### src/rtl/instr_fetch.sv
// Instruction-fetch sequencer: captures the PC on start, reads one word from
// instruction memory over a req/ack handshake, then presents PC+1 with a load pulse.
module instr_fetch #(
    parameter int ADDR_W  = 9,
    parameter int TIMEOUT = 16
) (
    input  logic              clk,
    input  logic              clr,
    input  logic              start,
    input  logic [31:0]       pc_q,
    output logic [31:0]       pc_d,
    output logic              pc_en,
    output logic [ADDR_W-1:0] mem_addr,
    output logic              mem_rd,
    input  logic              mem_ack,
    input  logic [31:0]       mem_data,
    output logic [31:0]       ir,
    output logic              ir_valid,
    output logic              busy,
    output logic              fault
);

    localparam int CNT_W = (TIMEOUT > 1) ? $clog2(TIMEOUT) : 1;
    localparam logic [CNT_W-1:0] CNT_LAST = CNT_W'(TIMEOUT - 1);

    typedef enum logic [1:0] {
        S_IDLE,
        S_ADDR,
        S_WAIT,
        S_DONE
    } state_t;

    state_t             state_q, state_d;
    logic [31:0]        shadow_q, shadow_d;
    logic [ADDR_W-1:0]  addr_q, addr_d;
    logic               rd_q, rd_d;
    logic [31:0]        ir_q, ir_d;
    logic               irv_q, irv_d;
    logic [31:0]        pcn_q, pcn_d;
    logic               pcen_q, pcen_d;
    logic               busy_q, busy_d;
    logic               fault_q, fault_d;
    logic [CNT_W-1:0]   cnt_q, cnt_d;

    always_ff @(posedge clk) begin
        if (clr) begin
            state_q  <= S_IDLE;
            shadow_q <= '0;
            addr_q   <= '0;
            rd_q     <= 1'b0;
            ir_q     <= '0;
            irv_q    <= 1'b0;
            pcn_q    <= '0;
            pcen_q   <= 1'b0;
            busy_q   <= 1'b0;
            fault_q  <= 1'b0;
            cnt_q    <= '0;
        end else begin
            state_q  <= state_d;
            shadow_q <= shadow_d;
            addr_q   <= addr_d;
            rd_q     <= rd_d;
            ir_q     <= ir_d;
            irv_q    <= irv_d;
            pcn_q    <= pcn_d;
            pcen_q   <= pcen_d;
            busy_q   <= busy_d;
            fault_q  <= fault_d;
            cnt_q    <= cnt_d;
        end
    end

    always_comb begin
        state_d  = state_q;
        shadow_d = shadow_q;
        addr_d   = addr_q;
        rd_d     = rd_q;
        ir_d     = ir_q;
        irv_d    = irv_q;
        pcn_d    = pcn_q;
        pcen_d   = pcen_q;
        busy_d   = busy_q;
        fault_d  = fault_q;
        cnt_d    = cnt_q;

        case (state_q)
            S_IDLE: begin
                if (start) begin
                    shadow_d = pc_q;
                    addr_d   = pc_q[ADDR_W-1:0];
                    busy_d   = 1'b1;
                    fault_d  = 1'b0;
                    state_d  = S_ADDR;
                end
            end
            S_ADDR: begin
                rd_d    = 1'b1;
                cnt_d   = '0;
                state_d = S_WAIT;
            end
            S_WAIT: begin
                // An ack on the final counted cycle still completes the fetch.
                if (mem_ack) begin
                    ir_d    = mem_data;
                    irv_d   = 1'b1;
                    pcn_d   = shadow_q + 32'd1;
                    pcen_d  = 1'b1;
                    rd_d    = 1'b0;
                    state_d = S_DONE;
                end else if (cnt_q == CNT_LAST) begin
                    rd_d    = 1'b0;
                    fault_d = 1'b1;
                    busy_d  = 1'b0;
                    state_d = S_IDLE;
                end else begin
                    cnt_d = cnt_q + 1'b1;
                end
            end
            S_DONE: begin
                irv_d   = 1'b0;
                pcen_d  = 1'b0;
                busy_d  = 1'b0;
                state_d = S_IDLE;
            end
            default: state_d = S_IDLE;
        endcase
    end

    assign pc_d     = pcn_q;
    assign pc_en    = pcen_q;
    assign mem_addr = addr_q;
    assign mem_rd   = rd_q;
    assign ir       = ir_q;
    assign ir_valid = irv_q;
    assign busy     = busy_q;
    assign fault    = fault_q;

endmodule

### config.mk
export PLATFORM = asap7
export DESIGN_NAME = instr_fetch
export DESIGN_NICKNAME = d
export VERILOG_FILES = /design/src/rtl/instr_fetch.sv
export SDC_FILE = /design/constraint.sdc
export NUM_CORES = 1
export LEC_CHECK = 0
export BUFFER_PORTS_ARGS = -buffer_cell BUFx4_ASAP7_75t_R
export CAP_MARGIN = 5
export CORE_ASPECT_RATIO = 0.5
export CORE_UTILIZATION = 48
export CORNER = TC
export CTS_BUF_LIST = BUFx4_ASAP7_75t_R BUFx8_ASAP7_75t_R
export CTS_CLUSTER_SIZE = 8
export DETAILED_ROUTE_END_ITERATION = 8
export PLACE_DENSITY = 0.71
export SYNTH_ARGS = -nofsm -noshare
export SYNTH_HDL_FRONTEND = slang
export SYNTH_SLANG_ARGS = --single-unit
### constraint.sdc
# times in ps, capacitances in fF
create_clock -name clk -period 375 [get_ports clk]
set_input_delay 0 -clock clk [delete_from_list [all_inputs] [get_ports clk]]
set_output_delay 0 -clock clk [all_outputs]
set_load 2 [all_outputs]
# Word-level counts from Yosys, hierarchy flattened
# Index checks and enable logic that the tools add are counted.
# totals
word_cells	54
register_bits	115
output_inout_bits	78
# op_classes
mux	19
add_sub_neg	2
n_eq_ne	10
reduce_logical	13
# op_table
operator	count
$add 32x1->32 const B	1
$ne 2x2->1 const B	5
$reduce_and 2->1	5
$mux 1	8
$mux 4	2
$pmux 2 s4	1
$pmux 4 s2	1
$reduce_and 4->1	2
$mux 2	3
$pmux 1 s2	3
$reduce_bool 2->1	3
$add 4x1->4 const B	1
$eq 2x2->1 const B	2
$eq 4x4->1 const B	1
$ne 3x3->1 const B	1
$pmux 1 s3	1
$reduce_and 3->1	1
$reduce_bool 3->1	1
$eq 2x1->1 const B	1
$logic_not 2->1	1

# Longest topological paths before layout
# Gate-level depths: netlist (run 1).
# depth
ltp_word	4
depth_mapped	7

# Worst setup path before layout (run 1)
# OpenSTA, ideal clock, no wires.
# synth_path
path_kind	reg-to-reg
start	reg shadow_q[3]
end	reg pcn_q[18], in the netlist pc_d[18]
n_path_buf	2
stages_incl_launch_ff	8
required_ps	354.9
path_slack_ps	68.5
arrival_ps	286.4
path_cell_list	DFFHQNx1 -> OR5x1 -> BUFx3 -> OR3x1 -> BUFx6f -> OR3x1 -> XOR2x2 -> OA211x2
# synth_via
elab_chain_len	1
# synth_lines
item	line_no	text
from (decl)	34	logic [31:0] shadow_q, shadow_d;
from (signal assigned)	60	shadow_q <= shadow_d;
$add 32x1->32	106	pcn_d = shadow_q + 32'd1;
to (signal assigned)	65	pcn_q <= pcn_d;
to (decl)	39	logic [31:0] pcn_q, pcn_d;
# Every way passes these cells.
# A chain may end at the register's enable or synchronous reset.

# Worst setup path after layout (run 1)
# layout_path
start	reg shadow_q[3]
end	reg pcn_q[30], in the netlist pc_d[30]
# Same word-level chain as after synthesis.

==> results of run 1 <==
==> synth_stat cells, drive strengths merged <==
master | n | share of area [%]
XNOR2 | 7 | 1.6
NOR2 | 17 | 2.1
OR4 | 10 | 1.4
OR2 | 37 | 4.6
OR5 | 3 | 0.49
DFFHQN | 106 | 44
AO32 | 8 | 1.3
INV | 91 | 5.6
OAI21 | 10 | 1.6
AOI211 | 2 | 0.49
BUF | 50 | 5.3
AND4 | 4 | 0.58
AOI21 | 3 | 0.49
XOR2 | 5 | 1.1
AND2 | 13 | 1.6
OA21 | 8 | 1.2
OA211 | 76 | 13
NAND2 | 32 | 3.9
AO22 | 3 | 0.56
NOR3 | 2 | 0.45
AO221 | 5 | 1.0
AOI221 | 1 | 0.29
OR3 | 20 | 2.5
AO21 | 27 | 3.3
AND3 | 17 | 2.1
NAND3 | 1 | 0.23
==> cells by family (layout without fill, tap and decap cells) <==
kind of cell    Yosys count  count (layout)  share of synthesized area [%]
simple gates            156             156                           20.0
compound gates          143             143                           22.8
buf+inv                 141             388                           10.9
flops                   106             106                           43.6
xor+xnor                 12              12                           2.71
==> placed cells by master (no fill, tap or decap) <==
master	synthesis	routed
XOR2x2	5	5
NAND3x1	1	1
NOR2x1	17	17
AOI211x1	2	2
AO22x1	3	3
AO21x1	27	27
OA211x2	76	76
AOI21x1	3	3
DFFHQNx1	106	106
NOR3x1	2	2
INVx6	0	2
AND4x1	4	4
AOI221x1	1	1
OR3x2	1	1
OR2x2	37	37
INVx3	0	1
NAND2x1	32	32
OR4x1	10	10
BUFx2	46	125
INVx1	91	90
INVx2	0	3
BUFx4	0	154
INVx5	0	1
OR5x1	3	3
AO32x1	8	8
OR3x1	19	19
OA21x2	8	8
CKINVDCx5p33	0	1
OAI21x1	10	10
AO221x1	5	5
BUFx3	3	9
XNOR2x2	7	7
AND2x2	13	13
BUFx6f	1	2
AND3x1	17	17
==> sequential cells by signal (all words and copies together) (netlist names) <==
register and flops:
busy 1, pc_en 1, pc_d 32, state_q 2, ir 32, mem_rd 1, fault 1, shadow_q 32
cnt_q 4
==> worst min-delay path: cells and delay by family <==
| kind | cells | cell delay [ps] |
|---|---|---|
| AOI/OAI and AO/OA | 1 | 30 |
| buffers and inverters | 3 | 57 |
==> layout make-up <==
cell class                      count  area share [%]
Tap cell                           62            1.89
Timing Repair Buffer              281            26.1
Sequential cell                   106            32.3
Multi-Input combinational cell    311            33.7
Inverter                           91            4.17
Clock inverter                      7           0.883
Clock buffer                        9           0.959
==> per-stage QoR <==
stage	cells	setup slack, ps
6_report	867	34.9
5_1_grt	867	26.1
4_1_cts	856	36.8
3_5_place_dp	726	42.7
3_3_place_gp	726	46.4
2_1_floorplan	558	68.5
==> how the worst max path moves through the flow <==
stage,from,to,slack [ps],cells past startpoint
2_1_floorplan,shadow_q[3],pc_d[18],68,7
3_3_place_gp,shadow_q[3],pc_d[30],46,5
3_5_place_dp,shadow_q[3],pc_d[30],43,5
4_1_cts,shadow_q[3],pc_d[30],37,5
5_1_grt,shadow_q[3],pc_d[30],26,5
6_report,shadow_q[3],pc_d[30],35,5
==> metal layers <==
layer  share of wire [%]  vias up
M1                     -     2349
M2                    41     3043
M3                    44      375
M4                    11       92
M5                   4.6        0
M6                     0        0
M7                     0        -
==> power by group through the flow <==
| stage | Combinational [W] | Sequential [W] | Clock (W) |
|---|---|---|---|
| floorplan | 0.0000976 | 0.000395 | 0 |
| global placement | 0.000140 | 0.000398 | 0 |
| detailed placement | 0.000140 | 0.000398 | 0 |
| CTS | 0.000163 | 0.000383 | 0.000176 |
| global route | 0.000172 | 0.000385 | 0.000186 |
| finish | 0.000165 | 0.000383 | 0.000174 |
==> timing repair <==
| item | 4_1_cts | 5_1_grt |
|---|---|---|
| hold buffers | 114 | 11 |
| endpoints found under the hold margin | 84 | 11 |
| gates resized for setup | 0 | 0 |
==> impl_results.md, run 1 <==
- Number of vias after detailed routing: between 5,000 and 6,000
- Hold Path Stages: 4
- Setup_tns: 0 ps
- Number of buffer and inverter stages on the critical path: 0
- CP startpoint kind: register
- Tcrit/Tclk final: a little over 90%
- Vias in the first global route: approximately 5,600
- Number of antenna cells inserted: 0
- Switching portion of total power: ~29%
- Clock Path Buffers: 2
- Number of levels the H-tree was split into: 3
- Top fanout value on the critical path: 12
- Crit path time final: 340 ps
- Core area: between 100 and 150 um2
- F_max: roughly 2900 MHz
- Synthesis-to-finish area growth: 35.0%
- Outcome: complete, no violations
- Cell family contributing the most delay on the critical path: simple AND/OR/NAND/NOR gates
- Worst path required time: ~440 ps
- Post-route DRC violation count: 0
- Critical-path cell with the highest stage delay: DFFHQNx1
- Synth Register Bits: 106
- Total Nets Final: around 870
- Dpl cell area: approximately 85 um2
- Worst clock skew: between 5 and 6 ps
- Part of the Yosys area used for sequential elements: between 40% and 50%
- Worst Setup Path Type: reg2reg
- Syn Std Cell Area: just over 70 um2
- Count of pins over their slew limit: 0
- Wire length on M3: between 700 and 800 um
- Avg Cell Area, Syn: ~0.13 um2
- Worst hold path startpoint: pc_q[20]
- Overall power after layout: roughly 0.00072 W
- Wire length of the first global-routing pass: approximately 2600 um
- Clock buffer count from CTS: 9
- Proportion of power drawn by flip-flops and latches: about 53%
- Root buffer cell: BUFx4
- Average wire per standard cell: approximately 1.9 um
- Post-CTS Repair Setup Buffers: 0
- Number of maximum-capacitance violations: 0
- Die boundary width: ~19 um
- Share of layout cells above drive strength 1: roughly 55%
- M4 usage: under 10%
- Syn Nets: around 630
- Later-pin clock latency in the skew report: between 60 and 70 ps
- Final hold vios: 0
- Arr. time, crit path: about 400 ps
- Total wirelength of the detailed-routed design: around 1600 um
- Overall routing resource usage: a little under a tenth
- Final HPWL DP: ~1100 um
- GR Util M3: between 10% and 20%
- Clock tree sinks: approximately 110
- Worst ir drop on vdd: ~2.3 mV
- Routed wl M4: between 150 and 200 um
- DIE AREA: just over 200 um2
- Hold WC Path Type: in2reg
- Number of DRC markers after the initial detailed-route iteration: approximately 120
- Yosys warns: 1
- Tightest Pin Transition: approximately 130 ps
- Count of port buffers added during placement: around 150
- Length in cells of the worst reg-to-reg path: 5
- Fill cell count: between 700 and 800
- Endpoint kind of the worst setup timing path: register
- Power density over the cells: 7540 mW/mm2
- Gate power share: 22.8%
- Final Core Density: 66.8%
- Area of the multi-input gates: roughly 32 um2
- M2 GRT Util: a little under a quarter
- Internal Pwr Total: 0.000515 W
- Wl on M2: 656 um
- I/O pin total: 146
- Hold path endpoint: shadow_q[20]
- Number of cells produced by synthesis: about 560
- TritonCTS clock tree: done
- Critical path cell sequence: OR5x1, OR3x1, OR3x1, OR4x1, AO221x1
- Crit Reg-Reg Endpoint: pc_d[30]
- Clock network power share: between 20% and 30%
- Routability cong.: about 0.56
- Initial Utilization: 49.5%
- Seq. cell area: roughly 31 um2
- Final ANT Viol Nets: 0
- Total congestion overflow: 0
- Number of vias per cell after detailed routing: 6.76
- Clock-pin transition on the worst setup and hold timing paths: ~32 ps
- Total of endpoints with negative setup slack in the final report: 0
- Hold Slack: 1.35 ps
- DR pass1 iterations: 4
- RSZ-0062 raised after global routing: false
- Distinct cells, synth: 29
- Switching power: just over 0.0002 W
- Headroom to the max-slew limit: between 50% and 60%
- Largest net degree at the start of global routing: 59
- R2r setup slk: ~35 ps
- Most common cell on crit path: OR3x1
- Vert. Die Dim: ~11 um
- Highest-utilization routing layer at the global route stage: M2
- Leakage: 97.0 nW
- Stage delay of the slowest cell on the critical path: 70 ps
- Total number of placement rows: 31
- Post-route standard cell area excluding fillers: 95.7 um2
- Crit Reg-Reg Startpoint: shadow_q[3]
(Power assumes the default switching activity.)
==> run 2, diff against run 1 <==
Settings changed: PLACE_DENSITY 0.71 to 0.74.
==> impl_results.md, run 2 (synthesized netlist as in run 1, its figures left out) <==
- TritonCTS clock tree: done
- Post-CTS Repair Setup Buffers: 0 (unchanged)
- Final hold vios: 0 (unchanged)
- Post-route DRC violation count: 0 (unchanged)
- Gate power share: 22.9% (about the same)
- Power density over the cells: 7510 mW/mm2 (-0.47%)
- Post-place setup slack: 65.0 ps (+22.3 ps)
- Outcome: complete, no violations
- Initial Utilization: 49.5% (unchanged)
- Crit path time final: 318 ps (-22.1 ps)
- RSZ-0062 raised after global routing: false
- Largest net degree at the start of global routing: 53 (-10%)
- Number of vias after detailed routing: 5,908 (+0.84%)
- I/O pin total: 146 (unchanged)
- Total number of placement rows: 31 (unchanged)
- Final cell count without fillers: 863 (-0.46%)
- Headroom to the max-slew limit: 63.4% (+3.8 points)
- Total wirelength of the detailed-routed design: 1640 um (+1.8%)
- Clock tree sinks: 106 (unchanged)
- Wl on M2: 666 um (+1.5%)
- Arr. time, crit path: 380 ps (-26 ps)
- Core area: 143 um2 (unchanged)
- Die boundary width: 19.2 um (unchanged)
- Count of port buffers added during placement: 145 (unchanged)
- Average wire per standard cell: 1.90 um (+2.3%)
- Wire length of the first global-routing pass: 2580 um (+1.1%)
- Setup ws final: 57.0 ps (+22.1 ps)
- DR pass1 iterations: 4 (unchanged)
- Vias in the first global route: 5,440 (-2.2%)
- Endpoint kind of the worst setup timing path: register
- Routability cong.: 0.586 (+3.9%)
- Tightest Pin Transition: 117 ps (-12.1 ps)
- Commonest cells after routing, fill and taps aside: BUFx4, BUFx2, DFFHQNx1
- Internal Pwr Total: 0.000519 W (+0.69%)
- Final Core Density: 66.5% (-0.30 points)
- R2r setup slk: 57 ps (+22 ps)
- Hold Slack: 2.75 ps (+1.40 ps)
- Leakage: 96.7 nW (-0.33%)
- Number of antenna cells inserted: 0 (unchanged)
- Worst ir drop on vdd: 2.41 mV (+3.6%)
- Clock network power share: 23.6% (-0.5 points)
- Worst clock skew: 5.82 ps (+0.236 ps)
- Switching portion of total power: 27.4% (-1.2 points)
- Proportion of power drawn by flip-flops and latches: 53.6% (+0.5 points)
- DIE AREA: 203 um2 (unchanged)
- Wire length on M3: 742 um (+4.8%)
- Total of endpoints with negative setup slack in the final report: 0 (unchanged)
- Clock buffer count from CTS: 9 (unchanged)
- Worst path required time: 437 ps (-4 ps)
- Number of levels the H-tree was split into: 3 (unchanged)
- Synthesis-to-finish area growth: 34.4%
- Worst Setup Path Type: reg2reg
- Total congestion overflow: 0 (unchanged)
- Hold WC Path Type: in2reg
- Tcrit/Tclk final: 84.8% (-5.9 points)
- Number of resized instances in the post-cts repair step: 0 (unchanged)
- F_max: 3140 MHz (+6.9%)
- Total Nets Final: 865 (-0.35%)
- Share of layout cells above drive strength 1: 55.1% (-0.22 points)
- Final HPWL DP: 1110 um (+2.9%)
- Number of maximum-capacitance violations: 0 (unchanged)
- Vert. Die Dim: 10.6 um (unchanged)
- Overall routing resource usage: 9.77% (+0.18 points)
- Number of vias per cell after detailed routing: 6.85 (+1.3%)
- Clock-pin transition on the worst setup and hold timing paths: 31 ps (about the same)
- Number of placed cells counting well taps: 728 (+0.28%)
- Later-pin clock latency in the skew report: 68 ps (about the same)
- CP startpoint kind: register
- Number of DRC markers after the initial detailed-route iteration: 155 (+25%)
- Final ANT Viol Nets: 0 (unchanged)
- Setup_tns: 0 ps (unchanged)
- Count of pins over their slew limit: 0 (unchanged)
- Root buffer cell: BUFx4
- Clock Path Buffers: 2 (unchanged)
- Top fanout value on the critical path: 9 (-3)
- Leading cell type in the layout, fill and taps excluded: BUFx4
- Switching power: 0.000196 W (-4.9%)
- Routed wl M4: 161 um (-6.4%)
## run 2: changes by cell type in the layout (fill, tap and decap cells not counted), moves of 2 or more
cell	previous run	this run
INVx2	3	1
BUFx2	125	120
BUFx4	154	156
INVx6	2	0
BUFx3	9	11
## run 2: repair_timing
item	4_1_cts	5_1_grt
setup endpoints to repair	0	0
hold buffers	102	18
hold endpoints to repair	84	18
## run 2: power by group through the flow
stage               clock network [W]  registers, W  logic [W]
global placement                    0      0.000397   0.000142
detailed placement                  0      0.000398   0.000142
CTS                          0.000171      0.000383   0.000160
finish                       0.000169      0.000383   0.000164
global route                 0.000179      0.000385   0.000171
floorplan                           0      0.000395  0.0000976
## run 2: cell type report
cell class / count / area, um2
fillers: 726 / 48.0
well taps: 62 / 1.81
clock inverters: 4 / 0.350
repair buffers: 278 / 24.9
multi-input cells: 311 / 32.3
inverters: 91 / 3.99
flip-flops and latches: 106 / 30.9
clock buffers: 11 / 1.12
## run 2: final timing paths
check | from | to | cells past startpoint
worst min-delay path | pc_q[19] | shadow_q[19] | 4
worst max-delay path | shadow_q[9] | pc_d[24] | 6
worst min register to register | cnt_q[3] | cnt_q[3] | 1
worst max register to register | shadow_q[9] | pc_d[24] | 6
## run 2: metrics by stage
step                power, W  instance area, um2
global route        0.000735                95.3
CTS                 0.000714                94.0
finish              0.000715                95.3
floorplan           0.000492                70.9
detailed placement  0.000540                85.1
global placement    0.000539                85.1
## run 2: worst max-delay path: stages (launching register included)
cell and delay (ps):
DFFHQNx1 73, OR4x1 50, OR3x1 44, BUFx3 34, OR3x2 44, OA211x2 34, AO221x1 31
## run 2: layer usage
| layer | track usage (%) | part of all wire [%] | vias to the layer above |
|---|---|---|---|
| M1 | - | - | 2342 |
| M2 | 23.3 | 41 | 3099 |
| M3 | 18.7 | 45 | 374 |
| M4 | 3.11 | 9.8 | 93 |
| M5 | 2.56 | 4.2 | 0 |
| M6 | 0 | 0 | 0 |
| M7 | 0 | 0 | - |
==> run 3, diff against run 2 <==
Settings changed: PLACE_DENSITY 0.74 to 0.77.
Clock period 375 ps to 285 ps, I/O delays scaled along.
==> impl_results.md, run 3 (synthesized netlist as in run 1, its figures left out) <==
- Outcome: complete, but fails checks
- Failing checks: setup timing
- Clock-pin transition on the worst setup and hold timing paths: 33 ps (+2 ps)
- Worst clock skew: 5.77 ps (-0.0495 ps)
- Cell family contributing the most delay on the critical path: simple AND/OR/NAND/NOR gates
- Share of layout cells above drive strength 1: 57.9% (+2.8 points)
- Number of buffer and inverter stages on the critical path: 1 (unchanged)
- I/O pin total: 146 (unchanged)
- Clock tree sinks: 106 (unchanged)
- Wire length of the first global-routing pass: 2680 um (+3.6%)
- Arr. time, crit path: 347 ps (-33 ps)
- Clock buffer count from CTS: 9 (unchanged)
- TritonCTS clock tree: done
- DR pass1 iterations: 4 (unchanged)
- Leading cell type in the layout, fill and taps excluded: BUFx4
- Initial Utilization: 49.5% (unchanged)
- Power density over the cells: 9780 mW/mm2 (+30%)
- Largest net degree at the start of global routing: 44 (-17%)
- Leakage: 104 nW (+7.7%)
- Critical-path cell with the highest stage delay: DFFHQNx1
- Crit path time final: 291 ps (-27.4 ps)
- Routability cong.: 0.594 (+1.4%)
- Number of maximum-capacitance violations: 0 (unchanged)
- Tcrit/Tclk final: 102% (+17 points)
- Crit Reg-Reg Endpoint: pc_d[18]
- Vias in the first global route: 5,853 (+7.6%)
- Worst path required time: 341 ps (-96 ps)
- Number of DRC markers after the initial detailed-route iteration: 231 (+49%)
- Stage delay of the slowest cell on the critical path: 59 ps (-14 ps)
- Hold Slack: 3.68 ps (+0.929 ps)
- Worst Setup Path Type: reg2reg
- Number of vias per cell after detailed routing: 6.86 (+0.17%)
- Root buffer cell: BUFx4
- RSZ-0062 raised after global routing: true
- Total wirelength of the detailed-routed design: 1690 um (+3.2%)
- Total Nets Final: 913 (+5.5%)
- Vert. Die Dim: 10.6 um (unchanged)
- Count of pins over their slew limit: 0 (unchanged)
- Total congestion overflow: 0 (unchanged)
- Die boundary width: 19.2 um (unchanged)
- Total number of placement rows: 31 (unchanged)
- DIE AREA: 203 um2 (unchanged)
- Worst ir drop on vdd: 3.21 mV (+33%)
- Worst setup startpoint: shadow_q[0]
- Count of port buffers added during placement: 145 (unchanged)
- Commonest cells after routing, fill and taps aside: BUFx4, BUFx2, DFFHQNx1
- Overall routing resource usage: 10.1% (+0.29 points)
- Setup ws final: -5.69 ps (-62.6 ps)
- Final hold vios: 0 (unchanged)
- Hold WC Path Type: in2reg
- Crit Reg-Reg Startpoint: shadow_q[0]
- Post-place setup slack: -15.2 ps (-80.2 ps)
- Endpoint kind of the worst setup timing path: register
- CP startpoint kind: register
- Number of vias after detailed routing: 6,254 (+5.9%)
- Post-route DRC violation count: 0 (unchanged)
- Top fanout value on the critical path: 8 (-1)
- Last element of the critical path: pc_d[18]
- Core area: 143 um2 (unchanged)
- Overall power after layout: 0.000981 W (+37%)
- Total of endpoints with negative setup slack in the final report: 5 (+5)
- Final HPWL DP: 1130 um (+1.5%)
- Setup_tns: -14.7 ps (-14.7 ps)
- Worst path depth: 6 (unchanged)
- Number of antenna cells inserted: 0 (unchanged)
- Later-pin clock latency in the skew report: 69 ps (about the same)
- Clock Path Buffers: 2 (unchanged)
- Final ANT Viol Nets: 0 (unchanged)
- Tightest Pin Transition: 73.1 ps (-43.9 ps)
- Headroom to the max-slew limit: 77.2% (+14 points)
- Length in cells of the worst reg-to-reg path: 6 (unchanged)
- R2r setup slk: -6 ps (-63 ps)
- F_max: 3440 MHz (+9.4%)
- Number of levels the H-tree was split into: 3 (unchanged)
- Average wire per standard cell: 1.86 um (-2.3%)
- Critical path cell sequence: OR5x1, OR3x2, BUFx6f, OR3x1, XOR2x2, OA211x2
- Synthesis-to-finish area growth: 41.4%
## run 3: changes by cell type in the layout (fill, tap and decap cells not counted), sizes merged
cell / previous run / this run
BUF: 289 / 335
CKINVDC: 0 / 3
## run 3: area by class of cell
class	instances	area (um2)
Sequential cell	106	30.9
Inverter	91	3.99
Fill cell	683	43.0
Clock buffer	9	0.919
Tap cell	62	1.81
Clock inverter	7	1.36
Timing Repair Buffer	326	29.0
Multi-Input combinational cell	311	32.3
## run 3: report_power, final
part	internal (W)	leakage, nW	switching (W)	total (W)
registers	0.000479	23.6	0.0000155	0.000494
logic	0.000146	78.6	0.000104	0.000250
clock network	0.0000736	1.97	0.000164	0.000237
## run 3: worst min-delay path: stages
cell and delay [ps]:
BUFx2 13, BUFx4 25, OR3x1 21, OR3x1 20
AOI21x1 10
## run 3: worst min path at each step
stage                             from           end  slack (ps)  cells past startpoint
final                          mem_ack      cnt_q[1]           4                      5
after global routing      mem_data[29]        ir[29]           1                      4
after CTS                     pc_q[30]  shadow_q[30]     0.00005                      4
after detailed placement       pc_q[9]   shadow_q[9]          43                      2
after global placement        pc_q[12]  shadow_q[12]          43                      2
after floorplan                pc_q[0]   shadow_q[0]          19                      1
## run 3: per-stage QoR
step                instances  area, um2  utilization (%)
floorplan                 558       70.9                -
global route              912        100             70.0
detailed placement        761       88.1             61.5
global placement          761       88.1             61.5
finish                    912        100             70.0
CTS                       896       99.1             69.2
## run 3: routing by layer
layer / track usage (%) / vias to the layer above / routed length [um]
M1: - / 2439 / -
M2: 22.5 / 3331 / 641
M3: 20.4 / 385 / 808
M4: 3.11 / 99 / 167
M5: 2.95 / 0 / 76
M6: 0 / 0 / 0
M7: 0 / - / 0
## run 3: repair_timing
| action | CTS | global route |
|---|---|---|
| endpoints found under the setup margin | 9 | 7 |
| hold buffers | 116 | 15 |
| endpoints found under the hold margin | 74 | 15 |
| pin swaps | 2 | 2 |
| gates resized for setup | 2 | 0 |
| setup buffers | 3 | 1 |
